File: src/rtl/d_cache_writeback_buffer_pkg.sv
// Shared constants and types for the data-cache writeback buffer and its AXI write channels.
package d_cache_writeback_buffer_pkg;
  localparam int ADDR_WIDTH    = 32;
  localparam int DATA_WIDTH    = 32;
  localparam int AXI_ID_WIDTH  = 4;
  localparam int AXI_LEN_WIDTH = 8;

  localparam logic [AXI_ID_WIDTH-1:0] WB_AXI_ID = '0;

  typedef enum logic [1:0] {
    WB_IDLE,
    WB_ADDR,
    WB_DATA,
    WB_RESP
  } WbState;
endpackage

File: src/rtl/d_cache_writeback_buffer_if.sv
// AXI write-side channel bundles (AW, W, B) used between the writeback buffer and memory.
interface axi_write_address;
  import d_cache_writeback_buffer_pkg::*;
  logic [AXI_ID_WIDTH-1:0]  awid;
  logic [ADDR_WIDTH-1:0]    awaddr;
  logic [AXI_LEN_WIDTH-1:0] awlen;
  logic                     awvalid;
  logic                     awready;

  modport master (output awid, awaddr, awlen, awvalid, input awready);
  modport slave  (input awid, awaddr, awlen, awvalid, output awready);
endinterface

interface axi_write_data;
  import d_cache_writeback_buffer_pkg::*;
  logic [AXI_ID_WIDTH-1:0] wid;
  logic [DATA_WIDTH-1:0]   wdata;
  logic                    wlast;
  logic                    wvalid;
  logic                    wready;

  modport master (output wid, wdata, wlast, wvalid, input wready);
  modport slave  (input wid, wdata, wlast, wvalid, output wready);
endinterface

interface axi_write_response;
  logic bvalid;
  logic bready;

  modport master (input bvalid, output bready);
  modport slave  (output bvalid, input bready);
endinterface

File: src/rtl/d_cache_writeback_buffer_fifo.sv
// Circular line store for the writeback buffer: pointers, occupancy count and per-entry
// line-address compare for the refill lookup.
module writeback_line_fifo
  import d_cache_writeback_buffer_pkg::*;
#(
  parameter int LINE_SIZE = 4,
  parameter int ENTRIES   = 2,
  localparam int LINE_W   = LINE_SIZE * DATA_WIDTH
) (
  input  logic                  clk,
  input  logic                  rst,
  input  logic                  push_i,
  input  logic [ADDR_WIDTH-1:0] push_addr_i,
  input  logic [LINE_W-1:0]     push_data_i,
  input  logic                  pop_i,
  input  logic [ADDR_WIDTH-1:0] lookup_addr_i,
  output logic                  lookup_hit_o,
  output logic [ADDR_WIDTH-1:0] head_addr_o,
  output logic [LINE_W-1:0]     head_data_o,
  output logic                  full_o,
  output logic                  empty_o
);
  localparam int PTR_W   = (ENTRIES > 1) ? $clog2(ENTRIES) : 1;
  localparam int CNT_W   = $clog2(ENTRIES + 1);
  localparam int TAG_LSB = $clog2(LINE_SIZE) + 2;
  localparam logic [ADDR_WIDTH-1:0] TAG_MASK = ~((ADDR_WIDTH'(1) << TAG_LSB) - ADDR_WIDTH'(1));

  logic [ADDR_WIDTH-1:0] addr_q [ENTRIES];
  logic [LINE_W-1:0]     data_q [ENTRIES];
  logic [ENTRIES-1:0]    occ_q, occ_d;
  logic [PTR_W-1:0]      wr_ptr_q, wr_ptr_d, rd_ptr_q, rd_ptr_d;
  logic [CNT_W-1:0]      count_q, count_d;

  function automatic logic [PTR_W-1:0] ptr_inc(input logic [PTR_W-1:0] p);
    return (p == PTR_W'(ENTRIES - 1)) ? '0 : p + 1'b1;
  endfunction

  // Pop clears before push sets, so a slot reused on the same edge stays occupied.
  always_comb begin
    wr_ptr_d = wr_ptr_q;
    rd_ptr_d = rd_ptr_q;
    count_d  = count_q;
    occ_d    = occ_q;
    if (pop_i) begin
      occ_d[rd_ptr_q] = 1'b0;
      rd_ptr_d        = ptr_inc(rd_ptr_q);
    end
    if (push_i) begin
      occ_d[wr_ptr_q] = 1'b1;
      wr_ptr_d        = ptr_inc(wr_ptr_q);
    end
    case ({push_i, pop_i})
      2'b10:   count_d = count_q + 1'b1;
      2'b01:   count_d = count_q - 1'b1;
      default: count_d = count_q;
    endcase
  end

  always_ff @(posedge clk) begin
    if (rst) begin
      wr_ptr_q <= '0;
      rd_ptr_q <= '0;
      count_q  <= '0;
      occ_q    <= '0;
    end else begin
      wr_ptr_q <= wr_ptr_d;
      rd_ptr_q <= rd_ptr_d;
      count_q  <= count_d;
      occ_q    <= occ_d;
    end
  end

  always_ff @(posedge clk) begin
    if (push_i) begin
      addr_q[wr_ptr_q] <= push_addr_i;
      data_q[wr_ptr_q] <= push_data_i;
    end
  end

  always_comb begin
    lookup_hit_o = 1'b0;
    for (int i = 0; i < ENTRIES; i++) begin
      if (occ_q[i] && ((addr_q[i] & TAG_MASK) == (lookup_addr_i & TAG_MASK))) begin
        lookup_hit_o = 1'b1;
      end
    end
  end

  assign head_addr_o = addr_q[rd_ptr_q];
  assign head_data_o = data_q[rd_ptr_q];
  assign full_o      = (count_q == CNT_W'(ENTRIES));
  assign empty_o     = (count_q == '0);
endmodule

File: src/rtl/d_cache_writeback_buffer.sv
// Writeback buffer between d_cache and memory: accepts evicted lines in one cycle and drains
// them one AXI write burst at a time.
module d_cache_writeback_buffer
  import d_cache_writeback_buffer_pkg::*;
#(
  parameter int LINE_SIZE = 4,
  parameter int ENTRIES   = 2
) (
  input  logic                            clk,
  input  logic                            rst,
  input  logic                            push_valid,
  output logic                            push_ready,
  input  logic [ADDR_WIDTH-1:0]           push_addr,
  input  logic [LINE_SIZE*DATA_WIDTH-1:0] push_data,
  input  logic [ADDR_WIDTH-1:0]           lookup_addr,
  output logic                            lookup_hit,
  output logic                            empty,
  axi_write_address.master                mem_write_address,
  axi_write_data.master                   mem_write_data,
  axi_write_response.master               mem_write_response
);
  localparam int BEAT_W = $clog2(LINE_SIZE);

  WbState                          state_q, state_d;
  logic [BEAT_W-1:0]               beat_q, beat_d;
  logic                            push, pop, fifo_full, fifo_empty;
  logic                            aw_valid, w_valid, w_last;
  logic [ADDR_WIDTH-1:0]           head_addr;
  logic [LINE_SIZE*DATA_WIDTH-1:0] head_data;

  assign push_ready = ~fifo_full;
  assign push       = push_valid & push_ready;

  writeback_line_fifo #(
    .LINE_SIZE (LINE_SIZE),
    .ENTRIES   (ENTRIES)
  ) u_fifo (
    .clk           (clk),
    .rst           (rst),
    .push_i        (push),
    .push_addr_i   (push_addr),
    .push_data_i   (push_data),
    .pop_i         (pop),
    .lookup_addr_i (lookup_addr),
    .lookup_hit_o  (lookup_hit),
    .head_addr_o   (head_addr),
    .head_data_o   (head_data),
    .full_o        (fifo_full),
    .empty_o       (fifo_empty)
  );

  // The head entry is only released on the B response, so it stays visible to lookup.
  always_comb begin
    state_d  = state_q;
    beat_d   = beat_q;
    aw_valid = 1'b0;
    w_valid  = 1'b0;
    w_last   = 1'b0;
    pop      = 1'b0;
    case (state_q)
      WB_IDLE: if (!fifo_empty) state_d = WB_ADDR;
      WB_ADDR: begin
        aw_valid = 1'b1;
        if (mem_write_address.awready) begin
          state_d = WB_DATA;
          beat_d  = '0;
        end
      end
      WB_DATA: begin
        w_valid = 1'b1;
        w_last  = (beat_q == BEAT_W'(LINE_SIZE - 1));
        if (mem_write_data.wready) begin
          if (w_last) state_d = WB_RESP;
          else        beat_d  = beat_q + 1'b1;
        end
      end
      WB_RESP: begin
        if (mem_write_response.bvalid) begin
          pop     = 1'b1;
          state_d = WB_IDLE;
        end
      end
      default: state_d = WB_IDLE;
    endcase
  end

  always_ff @(posedge clk) begin
    if (rst) begin
      state_q <= WB_IDLE;
      beat_q  <= '0;
    end else begin
      state_q <= state_d;
      beat_q  <= beat_d;
    end
  end

  // AWLEN carries the beat count itself, matching the in-house memory model.
  assign mem_write_address.awid    = WB_AXI_ID;
  assign mem_write_address.awaddr  = head_addr;
  assign mem_write_address.awlen   = AXI_LEN_WIDTH'(LINE_SIZE);
  assign mem_write_address.awvalid = aw_valid;

  assign mem_write_data.wid    = WB_AXI_ID;
  assign mem_write_data.wdata  = head_data[int'(beat_q)*DATA_WIDTH +: DATA_WIDTH];
  assign mem_write_data.wlast  = w_last;
  assign mem_write_data.wvalid = w_valid;

  assign mem_write_response.bready = 1'b1;

  assign empty = fifo_empty & (state_q == WB_IDLE);
endmodule

File: src/flat_wrapper.sv
// flat-port wrapper written by rule: the top's interface ports become plain ports
module d_cache_writeback_buffer_flat import d_cache_writeback_buffer_pkg::*;
#(
  parameter int LINE_SIZE = 4,
  parameter int ENTRIES   = 2
)
  (clk, rst, push_valid, push_ready, push_addr, push_data, lookup_addr, lookup_hit, empty, mem_write_address_awid, mem_write_address_awaddr, mem_write_address_awlen, mem_write_address_awvalid, mem_write_address_awready, mem_write_data_wid, mem_write_data_wdata, mem_write_data_wlast, mem_write_data_wvalid, mem_write_data_wready, mem_write_response_bvalid, mem_write_response_bready);
  axi_write_address mem_write_address_i ();
  axi_write_data mem_write_data_i ();
  axi_write_response mem_write_response_i ();
  input  logic clk;
  input  logic rst;
  input  logic push_valid;
  output logic push_ready;
  input  logic [ADDR_WIDTH-1:0] push_addr;
  input  logic [LINE_SIZE*DATA_WIDTH-1:0] push_data;
  input  logic [ADDR_WIDTH-1:0] lookup_addr;
  output logic lookup_hit;
  output logic empty;
  output wire logic [$bits(mem_write_address_i.awid)-1:0] mem_write_address_awid;
  output wire logic [$bits(mem_write_address_i.awaddr)-1:0] mem_write_address_awaddr;
  output wire logic [$bits(mem_write_address_i.awlen)-1:0] mem_write_address_awlen;
  output wire logic [$bits(mem_write_address_i.awvalid)-1:0] mem_write_address_awvalid;
  input wire logic [$bits(mem_write_address_i.awready)-1:0] mem_write_address_awready;
  output wire logic [$bits(mem_write_data_i.wid)-1:0] mem_write_data_wid;
  output wire logic [$bits(mem_write_data_i.wdata)-1:0] mem_write_data_wdata;
  output wire logic [$bits(mem_write_data_i.wlast)-1:0] mem_write_data_wlast;
  output wire logic [$bits(mem_write_data_i.wvalid)-1:0] mem_write_data_wvalid;
  input wire logic [$bits(mem_write_data_i.wready)-1:0] mem_write_data_wready;
  input wire logic [$bits(mem_write_response_i.bvalid)-1:0] mem_write_response_bvalid;
  output wire logic [$bits(mem_write_response_i.bready)-1:0] mem_write_response_bready;
  assign mem_write_address_awid = mem_write_address_i.awid;
  assign mem_write_address_awaddr = mem_write_address_i.awaddr;
  assign mem_write_address_awlen = mem_write_address_i.awlen;
  assign mem_write_address_awvalid = mem_write_address_i.awvalid;
  assign mem_write_address_i.awready = mem_write_address_awready;
  assign mem_write_data_wid = mem_write_data_i.wid;
  assign mem_write_data_wdata = mem_write_data_i.wdata;
  assign mem_write_data_wlast = mem_write_data_i.wlast;
  assign mem_write_data_wvalid = mem_write_data_i.wvalid;
  assign mem_write_data_i.wready = mem_write_data_wready;
  assign mem_write_response_i.bvalid = mem_write_response_bvalid;
  assign mem_write_response_bready = mem_write_response_i.bready;
  d_cache_writeback_buffer #(.LINE_SIZE(LINE_SIZE), .ENTRIES(ENTRIES)) u_core (.clk(clk), .rst(rst), .push_valid(push_valid), .push_ready(push_ready), .push_addr(push_addr), .push_data(push_data), .lookup_addr(lookup_addr), .lookup_hit(lookup_hit), .empty(empty), .mem_write_address(mem_write_address_i), .mem_write_data(mem_write_data_i), .mem_write_response(mem_write_response_i));
endmodule
File: config.mk
export PLATFORM = asap7
export DESIGN_NAME = d_cache_writeback_buffer_flat
export DESIGN_NICKNAME = d
export VERILOG_FILES = /design/src/rtl/d_cache_writeback_buffer_pkg.sv /design/src/rtl/d_cache_writeback_buffer_if.sv /design/src/rtl/d_cache_writeback_buffer_fifo.sv /design/src/rtl/d_cache_writeback_buffer.sv /design/src/flat_wrapper.sv
export SDC_FILE = /design/constraint.sdc
export NUM_CORES = 1
export LEC_CHECK = 0
export ABC_AREA = 0
export BUFFER_PORTS_ARGS = -buffer_cell BUFx2_ASAP7_75t_R
export CORE_ASPECT_RATIO = 1.75
export CORE_UTILIZATION = 45
export CORNER = BC
export DETAILED_ROUTE_END_ITERATION = 8
export PLACE_DENSITY_LB_ADDON = 0.05
export SETUP_SLACK_MARGIN = 15.0
export SYNTH_ARGS = -nofsm -noshare
export SYNTH_HDL_FRONTEND = slang
export SYNTH_SLANG_ARGS = --single-unit
export TNS_END_PERCENT = 100
File: constraint.sdc
# times in ps, capacitances in fF
create_clock -name clk -period 440 [get_ports clk]
set_input_delay 44 -clock clk [delete_from_list [all_inputs] [get_ports clk]]
set_output_delay 44 -clock clk [all_outputs]
set_load 2 [all_outputs]
==> impl_results.md, run 1 <==
* Status: completed
* Synth top area share at 42.0%
* Clock network fraction of total power at 18.1%
* Root Buffer: BUFx8
* GRT overflow at 0
* Total track usage at 11.3%
* Synthesized instance count at 1856
* Dpl hpwl at 3750 um
* Final setup fails at 0
* PortBufs at 263
* Pin count of the biggest net entering global routing at 113
* Die Wd at 19.1 um
* Die area at 608 sq um
* Vias per cell at 7.04
* Most common flop cell mapped by yosys: DFFHQNx1
* Post-CTS setup buffers at 0
* Simple-gate area share of the yosys netlist at 21.5%
* Share of layout cells above drive strength 1 at 34.1%
* Number of H-tree levels at 1
* Crit path DAT at 350 ps
* # nets final at 2450
* Iteration-0 DRC Markers at 416
* Crit path launch type: flop
* Fillers at 2831
* Combinational family with the most area after synthesis: compound AO/OA/AOI/OAI gates
* Final Max Tran Viols at 0
* Sw Ratio at 31.3%
* Layout overhead on the synthesized area at 17.2%
* Post-CTS sizing at 0
* I/O pins at 285
* Complex-gate fraction of the synthesized area at 24.6%
* Leak at 0.160 uW
* TritonCTS clock tree: built
* Wire per inst at 2.35 um
* Worst Path Required at 396 ps
* Commonest non-fill, non-tap cells in the layout: BUFx2 (505), AO21x1 (395), DFFHQNx1 (329)
* Max Clk Rate at 2540 MHz
* Grt M4 use at 2.49%
* Internal Power at 2980 uW
* VDD IR-drop max at 4110 uV
* Worst Skew at 5.94 ps
* Yosys top cell by area: DFFHQNx1
* Unrepaired setup endpoints after global routing: false
* Synth unique cells at 34
* Xor/xnor cell area share of the yosys netlist at 2.30%
* Reg power frac at 45.2%
* MaxCap Viol Count at 0
* GPL Wtd Cong at 0.566
* Adder-Cell Fraction of Synth Area at 0%
* Yosys reg bits at 331
* Routed vias at 17484
* Maximum clock path buffer count at 3
* M3 Track Usage GR at 23.6%
* Clock latency at the later pin of the worst-skew pair at 66 ps
* DRT antenna net count at 0
* Tmin final at 394 ps
* Total CTS buffers at 17
* Commonest non-fill, non-tap cell in the layout: BUFx2
* Setup TNS at 0 ps
* Switching pwr at 1360 uW
* Busiest grt layer: M2
* Clk pin slew, worst setup/hold paths at 17 ps
* Worst setup path class: reg -> out
* Hold_buf cts at 213
* Placed cell area at 245 sq um
* Sink Count at 331
* Period utilization at 89.6%
* Synthesized area per cell at 0.124 sq um
* Crit-path max FO at 36
* Antenna diodes at 0
* Die Y at 31.9 um
* Tightest Pin Transition at 218 ps
* First-pass GRT wire length at 8760 um
* DRT Wirelength at 5820 um
* Residual DRC count at 0
* PwrDens at 16100 nW/um^2
* Finished layout cell area at 269 sq um
* Hold Path Class: in -> reg
* Vias in the first global route at 16294
* Mapped cell area at 230 sq um
* DRT Pass-1 Iters at 4
* Initial Util at 45.5%
* YS warnings at 1
* CP endpoint kind: output pin
* Core area at 505 sq um
* Max_slew headroom at 31.9%
* Async SR Flop Fraction at 0%
* Seq/Total Area, Yosys at 42.0%
* Dominant cells by area after synthesis: DFFHQNx1 (42%), AO21x1 (15%), NOR2x1 (7.6%)
* Overall Power at 4340 uW
* Final hold vios at 0
* Row count at 110
* Logic pwr share at 36.6%
* M2 Track Usage GR at 26.3%
[sequential cells by signal, summed over array words and instances (netlist names), named ones only]
name,flops
u_core.u_fifo.wr_ptr_q,1
u_core.u_fifo.rd_ptr_q,1
u_core.state_q,2
u_core.u_fifo.count_q,2
u_core.beat_q,2
u_core.u_fifo.occ_q,2
u_core.u_fifo.addr_q,64
u_core.u_fifo.data_q,256
[Yosys cell counts (2+ instances only)]
| master | instances |
|---|---|
| AND2x2 | 8 |
| AND3x1 | 167 |
| AO21x1 | 395 |
| AO221x1 | 5 |
| AO22x1 | 6 |
| AOI211x1 | 2 |
| AOI21x1 | 2 |
| BUFx2 | 119 |
| BUFx3 | 19 |
| BUFx4f | 14 |
| BUFx6f | 11 |
| DFFHQNx1 | 331 |
| INVx1 | 178 |
| NAND2x1 | 131 |
| NOR2x1 | 200 |
| OA211x2 | 97 |
| OA21x2 | 68 |
| OAI22x1 | 8 |
| OR3x1 | 35 |
| OR4x1 | 15 |
| XNOR2x2 | 32 |
[critical path, stage by stage (launching register included)]
cell      delay (ps)
DFFHQNx1          36
BUFx3             35
INVx1            106
OR3x1             52
OA21x2            17
BUFx2             15
[per-layer routing]
metal / up-vias / routed length, um
M1: 6956 / -
M2: 9499 / 2330
M3: 912 / 2820
M4: 117 / 517
M5: 0 / 150
M6: 0 / 0
M7: - / 0
[through the flow]
step / hold WS, ps / worst slack (ps) / cells / util (%)
after detailed placement: 44.4 / 116 / 2214 / 48.5
after floorplan: 38.7 / 233 / 1871 / -
after global placement: 44.5 / 113 / 2214 / 48.5
after global routing: 0.105 / 30.4 / 2482 / 53.2
final: 2.91 / 45.8 / 2482 / 53.2
after CTS: 0.00790 / 40.6 / 2456 / 52.9
[power by group through the flow]
| stage | Combinational (uW) | Clock [uW] | Sequential, uW |
|---|---|---|---|
| detailed placement | 1540 | 0 | 2000 |
| global route | 1660 | 825 | 1980 |
| finish | 1590 | 786 | 1960 |
| CTS | 1590 | 796 | 1970 |
| floorplan | 1290 | 0 | 1970 |
| global placement | 1530 | 0 | 2000 |
[logic make-up after synthesis]
kind of cell / Yosys count
compound gates: 586
xor+xnor: 33
other cells: 2
flops: 331
buf+inv: 343
simple gates: 561
[final timing paths]
kind	endpoint	slack (ps)	cells after the start	startpoint
worst max-delay path	mem_write_data_wdata[20]	46	5	u_core.beat_q[1]
worst min-delay path	u_core.u_fifo.data_q[0][6]	3	3	push_data[6]
worst max register to register	u_core.u_fifo.addr_q[0][4]	162	6	u_core.u_fifo.count_q[0]
worst min register to register	u_core.u_fifo.data_q[0][89]	45	2	u_core.u_fifo.data_q[0][89]
[layout make-up]
class	count	area (sq um)	area share, %
inverter	179	7.89	2.93
tie	17	0.744	0.276
sequential	331	96.6	35.9
tap	220	6.42	2.38
clock buffer	26	6.17	2.29
clock inverter	3	0.467	0.173
multi-input combinational	1180	111	41.4
timing repair buffer	526	39.3	14.6
No activity file was read; power rests on OpenSTA's default activity.
==> run 2: changes to the inputs <==
--- a/config.mk
+++ b/config.mk
@@ -8,7 +8,7 @@
 export ABC_AREA = 0
 export BUFFER_PORTS_ARGS = -buffer_cell BUFx2_ASAP7_75t_R
 export CORE_ASPECT_RATIO = 1.75
-export CORE_UTILIZATION = 45
+export CORE_UTILIZATION = 34
 export CORNER = BC
 export DETAILED_ROUTE_END_ITERATION = 8
 export PLACE_DENSITY_LB_ADDON = 0.05
==> constraint.sdc (replaced) <==
# times in ps, capacitances in fF
create_clock -name clk -period 328 [get_ports clk]
set_input_delay 32.8 -clock clk [delete_from_list [all_inputs] [get_ports clk]]
set_output_delay 32.8 -clock clk [all_outputs]
set_load 2 [all_outputs]
==> impl_results.md, run 2 (synthesis gave the netlist of run 1 again) <==
* Status: completed (unchanged)
* Hold Crit Depth at 4 (was 3)
* HP Start: push_data[94] (was push_data[6])
* First-pass GRT wire length at 9860 um (was 8760 um)
* Maximum clock path buffer count at 3 (unchanged)
* Final setup fails at 0 (unchanged)
* Reg2reg path depth at 7 (was 6)
* Wire per inst at 2.45 um (was 2.35 um)
* VDD IR-drop max at 6660 uV (was 4110 uV)
* PwrDens at 21300 nW/um^2 (was 16100 nW/um^2)
* PortBufs at 263 (unchanged)
* Vias per cell at 6.73 (was 7.04)
* Clock latency at the later pin of the worst-skew pair at 68 ps (was 66 ps)
* Crit-path most repeated cell: BUFx12f
* Uppermost layer routed: M5 (unchanged)
* GRT overflow at 0 (unchanged)
* Pin count of the biggest net entering global routing at 152 (was 113)
* Final hold vios at 0 (unchanged)
* CP cell instances: BUFx6f, BUFx12f, BUFx12f, NAND2x1, OA211x2, OR3x1, OA21x2, BUFx2 (was BUFx3, INVx1, OR3x1, OA21x2, BUFx2)
* Commonest non-fill, non-tap cell in the layout: BUFx2 (unchanged)
* GPL Wtd Cong at 0.575 (was 0.566)
* Finished Layout Cells at 2770 (was 2482)
* Residual DRC count at 0 (unchanged)
* Worst r2r src: u_core.u_fifo.count_q[0] (unchanged)
* Antenna diodes at 0 (unchanged)
* Initial Util at 34.2% (was 45.5%)
* Tmin final at 305 ps
* Root Buffer: BUFx8 (unchanged)
* # nets final at 2704 (was 2450)
* Period utilization at 93.0%
* Share of layout cells above drive strength 1 at 40.9% (was 34.1%)
* Number of H-tree levels at 1 (unchanged)
* DRT Wirelength at 6780 um (was 5820 um)
* Die area at 787 sq um (was 608 sq um)
* Sink Count at 331 (unchanged)
* Largest regs: u_core.u_fifo.data_q (256), u_core.u_fifo.addr_q (64) (unchanged)
* Total CTS buffers at 18 (was 17)
* Setup slack at placement at 62.7 ps (was 116 ps)
* Unrepaired setup endpoints after global routing: true (was false)
* Core area at 672 sq um (was 505 sq um)
* Crit path DAT at 272 ps (was 350 ps)
* Dpl hpwl at 4330 um (was 3750 um)
* I/O pins at 285 (unchanged)
* Worst setup path class: reg -> out (unchanged)
* Iteration-0 DRC Markers at 346 (was 416)
* DRT antenna net count at 0 (unchanged)
* Setup TNS at 0 ps (unchanged)
* Leak at 0.179 uW (was 0.160 uW)
* DRT Pass-1 Iters at 4 (unchanged)
* Commonest non-fill, non-tap cells in the layout: BUFx2 (734), AO21x1 (394), DFFHQNx1 (329) (was BUFx2 (505), AO21x1 (395), DFFHQNx1 (329))
* Worst Path Required at 295 ps (was 396 ps)
* Row count at 127 (was 110)
* Crit path launch type: flop (unchanged)
* Worst setup margin at 22.9 ps (was 45.8 ps)
* Crit-path max FO at 11 (was 36)
* Largest register FFs at 256 (unchanged)
* Overall Power at 6240 uW (was 4340 uW)
* TritonCTS clock tree: built (unchanged)
* MaxCap Viol Count at 0 (unchanged)
* Total track usage at 10.1% (was 11.3%)
* Post-layout util at 43.5% (was 53.2%)
* Top reg by flops: u_core.u_fifo.data_q (unchanged)
* Worst Skew at 6.42 ps (was 5.94 ps)
* Crit-path slowest cell: DFFHQNx3 (was INVx1)
* M2 Wirelength at 2690 um (was 2330 um)
* Max Clk Rate at 3280 MHz
* Tightest Pin Transition at 193 ps (was 218 ps)
* Routed vias at 18636 (was 17484)
* Die Y at 36.4 um (was 31.9 um)
* Hold Path Class: in -> reg (unchanged)
* Slowest cell delay on critical path at 55 ps (was 106 ps)
* Vias in the first global route at 17475 (was 16294)
* Fillers at 3699 (was 2831)
* Clk pin slew, worst setup/hold paths at 16 ps (was 17 ps)
* Die Wd at 21.6 um (was 19.1 um)
* DR WL M3 at 3380 um (was 2820 um)
* Layout overhead on the synthesized area at 27.3% (was 17.2%)
* Final Max Tran Viols at 0 (unchanged)
* Post-Place Cells at 2261 (was 2214)
* WL M4 at 567 um (was 517 um)
* Max_slew headroom at 39.8% (was 31.9%)
* CP endpoint kind: output pin (unchanged)
==> run 2: cell count changes in the layout (fill, tap and decap cells not counted), sizes merged <==
cell / change
BUF: +256
CKINVDC: -1
INV: -1
==> run 2: timing repair <==
| action | in CTS | in global routing |
|---|---|---|
| endpoints found under the hold margin | 330 | 10 |
| setup buffers | 2 | 5 |
| resized for setup | 4 | 33 |
| cloned | 0 | 3 |
| pin swaps | 0 | 26 |
| setup endpoints to repair | 46 | 46 |
| hold buffers | 459 | 10 |
==> run 2: per-stage QoR <==
| step | hold WS (ps) | instance area, sq um |
|---|---|---|
| floorplan | 27.5 | 230 |
| global placement | 44.5 | 248 |
| detailed placement | 44.5 | 248 |
| CTS | -21.6 | 289 |
| global route | 0.130 | 292 |
| finish | 3.37 | 292 |
==> run 2: report_power, final <==
part	internal (uW)	leakage (uW)	switching, uW	total, uW
Combinational	1350	0.120	1070	2420
Sequential	2320	0.0518	310	2630
Clock	625	0.00729	559	1180
==> run 2: final timing paths <==
path	end	slack, ps
worst max-delay path	mem_write_data_wdata[20]	23
worst min-delay path	u_core.u_fifo.data_q[1][94]	3
worst max register to register	u_core.u_fifo.data_q[0][55]	42
worst min register to register	u_core.u_fifo.data_q[1][19]	45
==> run 2: final cells by class <==
class	count	area [sq um]	share of cell area, %
Clock buffer	29	7.36	2.52
Clock inverter	1	0.102	0.0349
Inverter	179	7.89	2.70
Multi-Input combinational cell	1180	112	38.2
Sequential cell	331	96.6	33.0
Tap cell	254	7.41	2.53
Tie cell	17	0.744	0.254
Timing Repair Buffer	779	60.7	20.8
==> run 2: routing by layer <==
| layer | GRT usage (%) | vias to the layer above |
|---|---|---|
| M1 | - | 7464 |
| M2 | 23.1 | 10158 |
| M3 | 21.5 | 889 |
| M4 | 2.49 | 125 |
| M5 | 1.66 | 0 |
| M6 | 0 | 0 |
| M7 | 0 | - |
==> run 2: critical path: cells and delay by family (launching register included) <==
| family | cells | cell delay, ps |
|---|---|---|
| flops | 1 | 55 |
| compound gates | 2 | 43 |
| buf+inv | 4 | 64 |
| simple gates | 2 | 35 |
==> run 3: changes to the inputs <==
--- a/config.mk
+++ b/config.mk
@@ -8,7 +8,7 @@
 export ABC_AREA = 0
 export BUFFER_PORTS_ARGS = -buffer_cell BUFx2_ASAP7_75t_R
 export CORE_ASPECT_RATIO = 1.75
-export CORE_UTILIZATION = 34
+export CORE_UTILIZATION = 52
 export CORNER = BC
 export DETAILED_ROUTE_END_ITERATION = 8
 export PLACE_DENSITY_LB_ADDON = 0.05
==> impl_results.md, run 3 (synthesis gave the netlist of run 1 again) <==
* Status: completed (unchanged)
* Worst reg2reg setup slack at 62 ps (was 42 ps)
* Hold Path Class: in -> reg (unchanged)
* Storage cell area at 96.6 sq um (unchanged)
* Routed vias at 18264 (was 18636)
* Maximum clock path buffer count at 3 (unchanged)
* Unrepaired setup endpoints after global routing: true (unchanged)
* Leak at 0.170 uW (was 0.179 uW)
* Final Max Tran Viols at 0 (unchanged)
* Crit-path slowest cell: DFFHQNx3 (unchanged)
* Top reg by flops: u_core.u_fifo.data_q (unchanged)
* # nets final at 2588 (was 2704)
* Commonest non-fill, non-tap cell in the layout: BUFx2 (unchanged)
* Total track usage at 12.7% (was 10.1%)
* Antenna diodes at 0 (unchanged)
* Core area at 436 sq um (was 672 sq um)
* Crit path DAT at 283 ps (was 272 ps)
* Final hold vios at 0 (unchanged)
* Max Clk Rate at 3160 MHz (was 3280 MHz)
* PwrDens at 21100 nW/um^2 (was 21300 nW/um^2)
* Hold Path End: u_core.u_fifo.data_q[0][118] (was u_core.u_fifo.data_q[1][94])
* Layout overhead on the synthesized area at 22.1% (was 27.3%)
* HP Start: push_data[118] (was push_data[94])
* Clock latency at the later pin of the worst-skew pair at 66 ps (was 68 ps)
* Residual DRC count at 0 (unchanged)
* RR Endpoint: u_core.u_fifo.data_q[0][3] (was u_core.u_fifo.data_q[0][55])
* Setup TNS at 0 ps (unchanged)
* First-pass GRT wire length at 8860 um (was 9860 um)
* Vias in the first global route at 17020 (was 17475)
* Fillers at 2439 (was 3699)
* Commonest non-fill, non-tap cells in the layout: BUFx2 (625), AO21x1 (395), DFFHQNx1 (329) (was BUFx2 (734), AO21x1 (394), DFFHQNx1 (329))
* Worst Path Required at 295 ps (about the same)
* Clk pin slew, worst setup/hold paths at 19 ps (was 16 ps)
* Dpl hpwl at 3730 um (was 4330 um)
* Max_slew headroom at 47.9% (was 39.8%)
* Worst r2r src: u_core.u_fifo.count_q[0] (unchanged)
* DRT antenna net count at 0 (unchanged)
* Area of the multi-input gates at 111 sq um (was 112 sq um)
* GRT overflow at 0 (unchanged)
* TritonCTS clock tree: built (unchanged)
* Crit path launch type: flop (unchanged)
* VDD IR-drop max at 10600 uV (was 6660 uV)
* Largest register FFs at 256 (unchanged)
* DRT Wirelength at 5790 um (was 6780 um)
* Sink Count at 331 (unchanged)
* Initial Util at 52.7% (was 34.2%)
* CP cell instances: BUFx24, OA211x2, OR3x1, OA21x2, BUFx2 (was BUFx6f, BUFx12f, BUFx12f, NAND2x1, OA211x2, OR3x1, OA21x2, BUFx2)
* Root Buffer: BUFx8 (unchanged)
* Hold slack final at 1.85 ps (was 3.37 ps)
* Row count at 102 (was 127)
* Final setup fails at 0 (unchanged)
* Worst setup path class: reg -> out (unchanged)
* Reg2reg path depth at 7 (unchanged)
* Tmin final at 316 ps (was 305 ps)
* Tightest Pin Transition at 167 ps (was 193 ps)
* Hold Crit Depth at 4 (unchanged)
* Number of H-tree levels at 1 (unchanged)
* Die Wd at 17.9 um (was 21.6 um)
* Worst Skew at 6.72 ps (was 6.42 ps)
* Slowest cell delay on critical path at 60 ps (was 55 ps)
* Period utilization at 96.4% (was 93.0%)
* MaxCap Viol Count at 0 (unchanged)
* CP endpoint kind: output pin (unchanged)
* Wire per inst at 2.22 um (was 2.45 um)
* Share of layout cells above drive strength 1 at 37.9% (was 40.9%)
* Die area at 533 sq um (was 787 sq um)
* I/O pins at 285 (unchanged)
* PortBufs at 263 (unchanged)
* Crit-path max FO at 62 (was 11)
* Iteration-0 DRC Markers at 377 (was 346)
* Vias per cell at 7.01 (was 6.73)
* Pin count of the biggest net entering global routing at 102 (was 152)
* Largest regs: u_core.u_fifo.data_q (256), u_core.u_fifo.addr_q (64) (unchanged)
* GPL Wtd Cong at 0.553 (was 0.575)
* Total CTS buffers at 17 (was 18)
* Die Y at 29.8 um (was 36.4 um)
* DRT Pass-1 Iters at 4 (unchanged)
## run 3: cell count changes in the layout (fill, tap and decap cells not counted), moves of 3 or more
cell,previous run,this run
BUFx12f,5,0
BUFx2,734,625
NAND2x1,127,130
BUFx4f,6,3
NAND2x2,5,2
INVx3,1,4
BUFx16f,17,14
## run 3: per-stage QoR
stage | instances | instance area [sq um] | util [%] | worst slack, ps | total power, uW
final | 2604 | 280 | 64.3 | 11.9 | 5910
after global placement | 2209 | 246 | 56.6 | 68.8 | 4740
after floorplan | 1871 | 230 | - | 132 | 4380
after CTS | 2574 | 278 | 63.8 | 15.5 | 5910
after detailed placement | 2209 | 246 | 56.6 | 69.5 | 4760
after global routing | 2604 | 280 | 64.3 | 11.9 | 6070
## run 3: worst max path at each step
stage                                            from                        to  slack (ps)
after floorplan           u_core.u_fifo.addr_q[0][17]                lookup_hit         132
after global placement                           flop  mem_write_data_wdata[12]          69
after detailed placement                         flop  mem_write_data_wdata[12]          70
after CTS                                        flop  mem_write_data_wdata[19]          16
after global routing                             flop  mem_write_data_wdata[24]          12
final                                            flop  mem_write_data_wdata[24]          12
## run 3: worst max-delay path: cells and delay by family, from the launching register on
family                 cells  cell delay [ps]
AO/OA/AOI/OAI              2               58
buffers and inverters      2               44
flip-flops                 1               59
AND/OR/NAND/NOR            1               24
## run 3: what timing repair did
item                                    CTS  global route
pin swaps                                 0             6
hold buffers                            335            26
gates cloned                              0             0
setup buffers                             1             4
resized for setup                         3             7
endpoints found under the setup margin   30            24
hold endpoints to repair                327            26
## run 3: layout make-up
| cell class | count | share of cell area [%] |
|---|---|---|
| tap | 204 | 2.12 |
| clock buffer | 23 | 2.22 |
| multi-input combinational | 1180 | 39.7 |
| inverter | 179 | 2.81 |
| clock inverter | 6 | 0.192 |
| timing repair buffer | 664 | 18.2 |
| sequential | 331 | 34.4 |
| tie | 17 | 0.265 |
## run 3: per-layer routing
metal  vias to the layer above  wire length, um  global-route usage (%)
M3                        1099             2880                    27.0
M4                         136              535                    2.10
M5                           2              174                    2.85
M6                           0                0                       0
M2                        9795             2200                    29.7
M1                        7232                -                       -
M7                           -                0                       0
## run 3: power by group
group | switching, uW | internal [uW]
Clock | 545 | 544
Combinational | 997 | 1200
Sequential | 306 | 2320
Total | 1850 | 4060
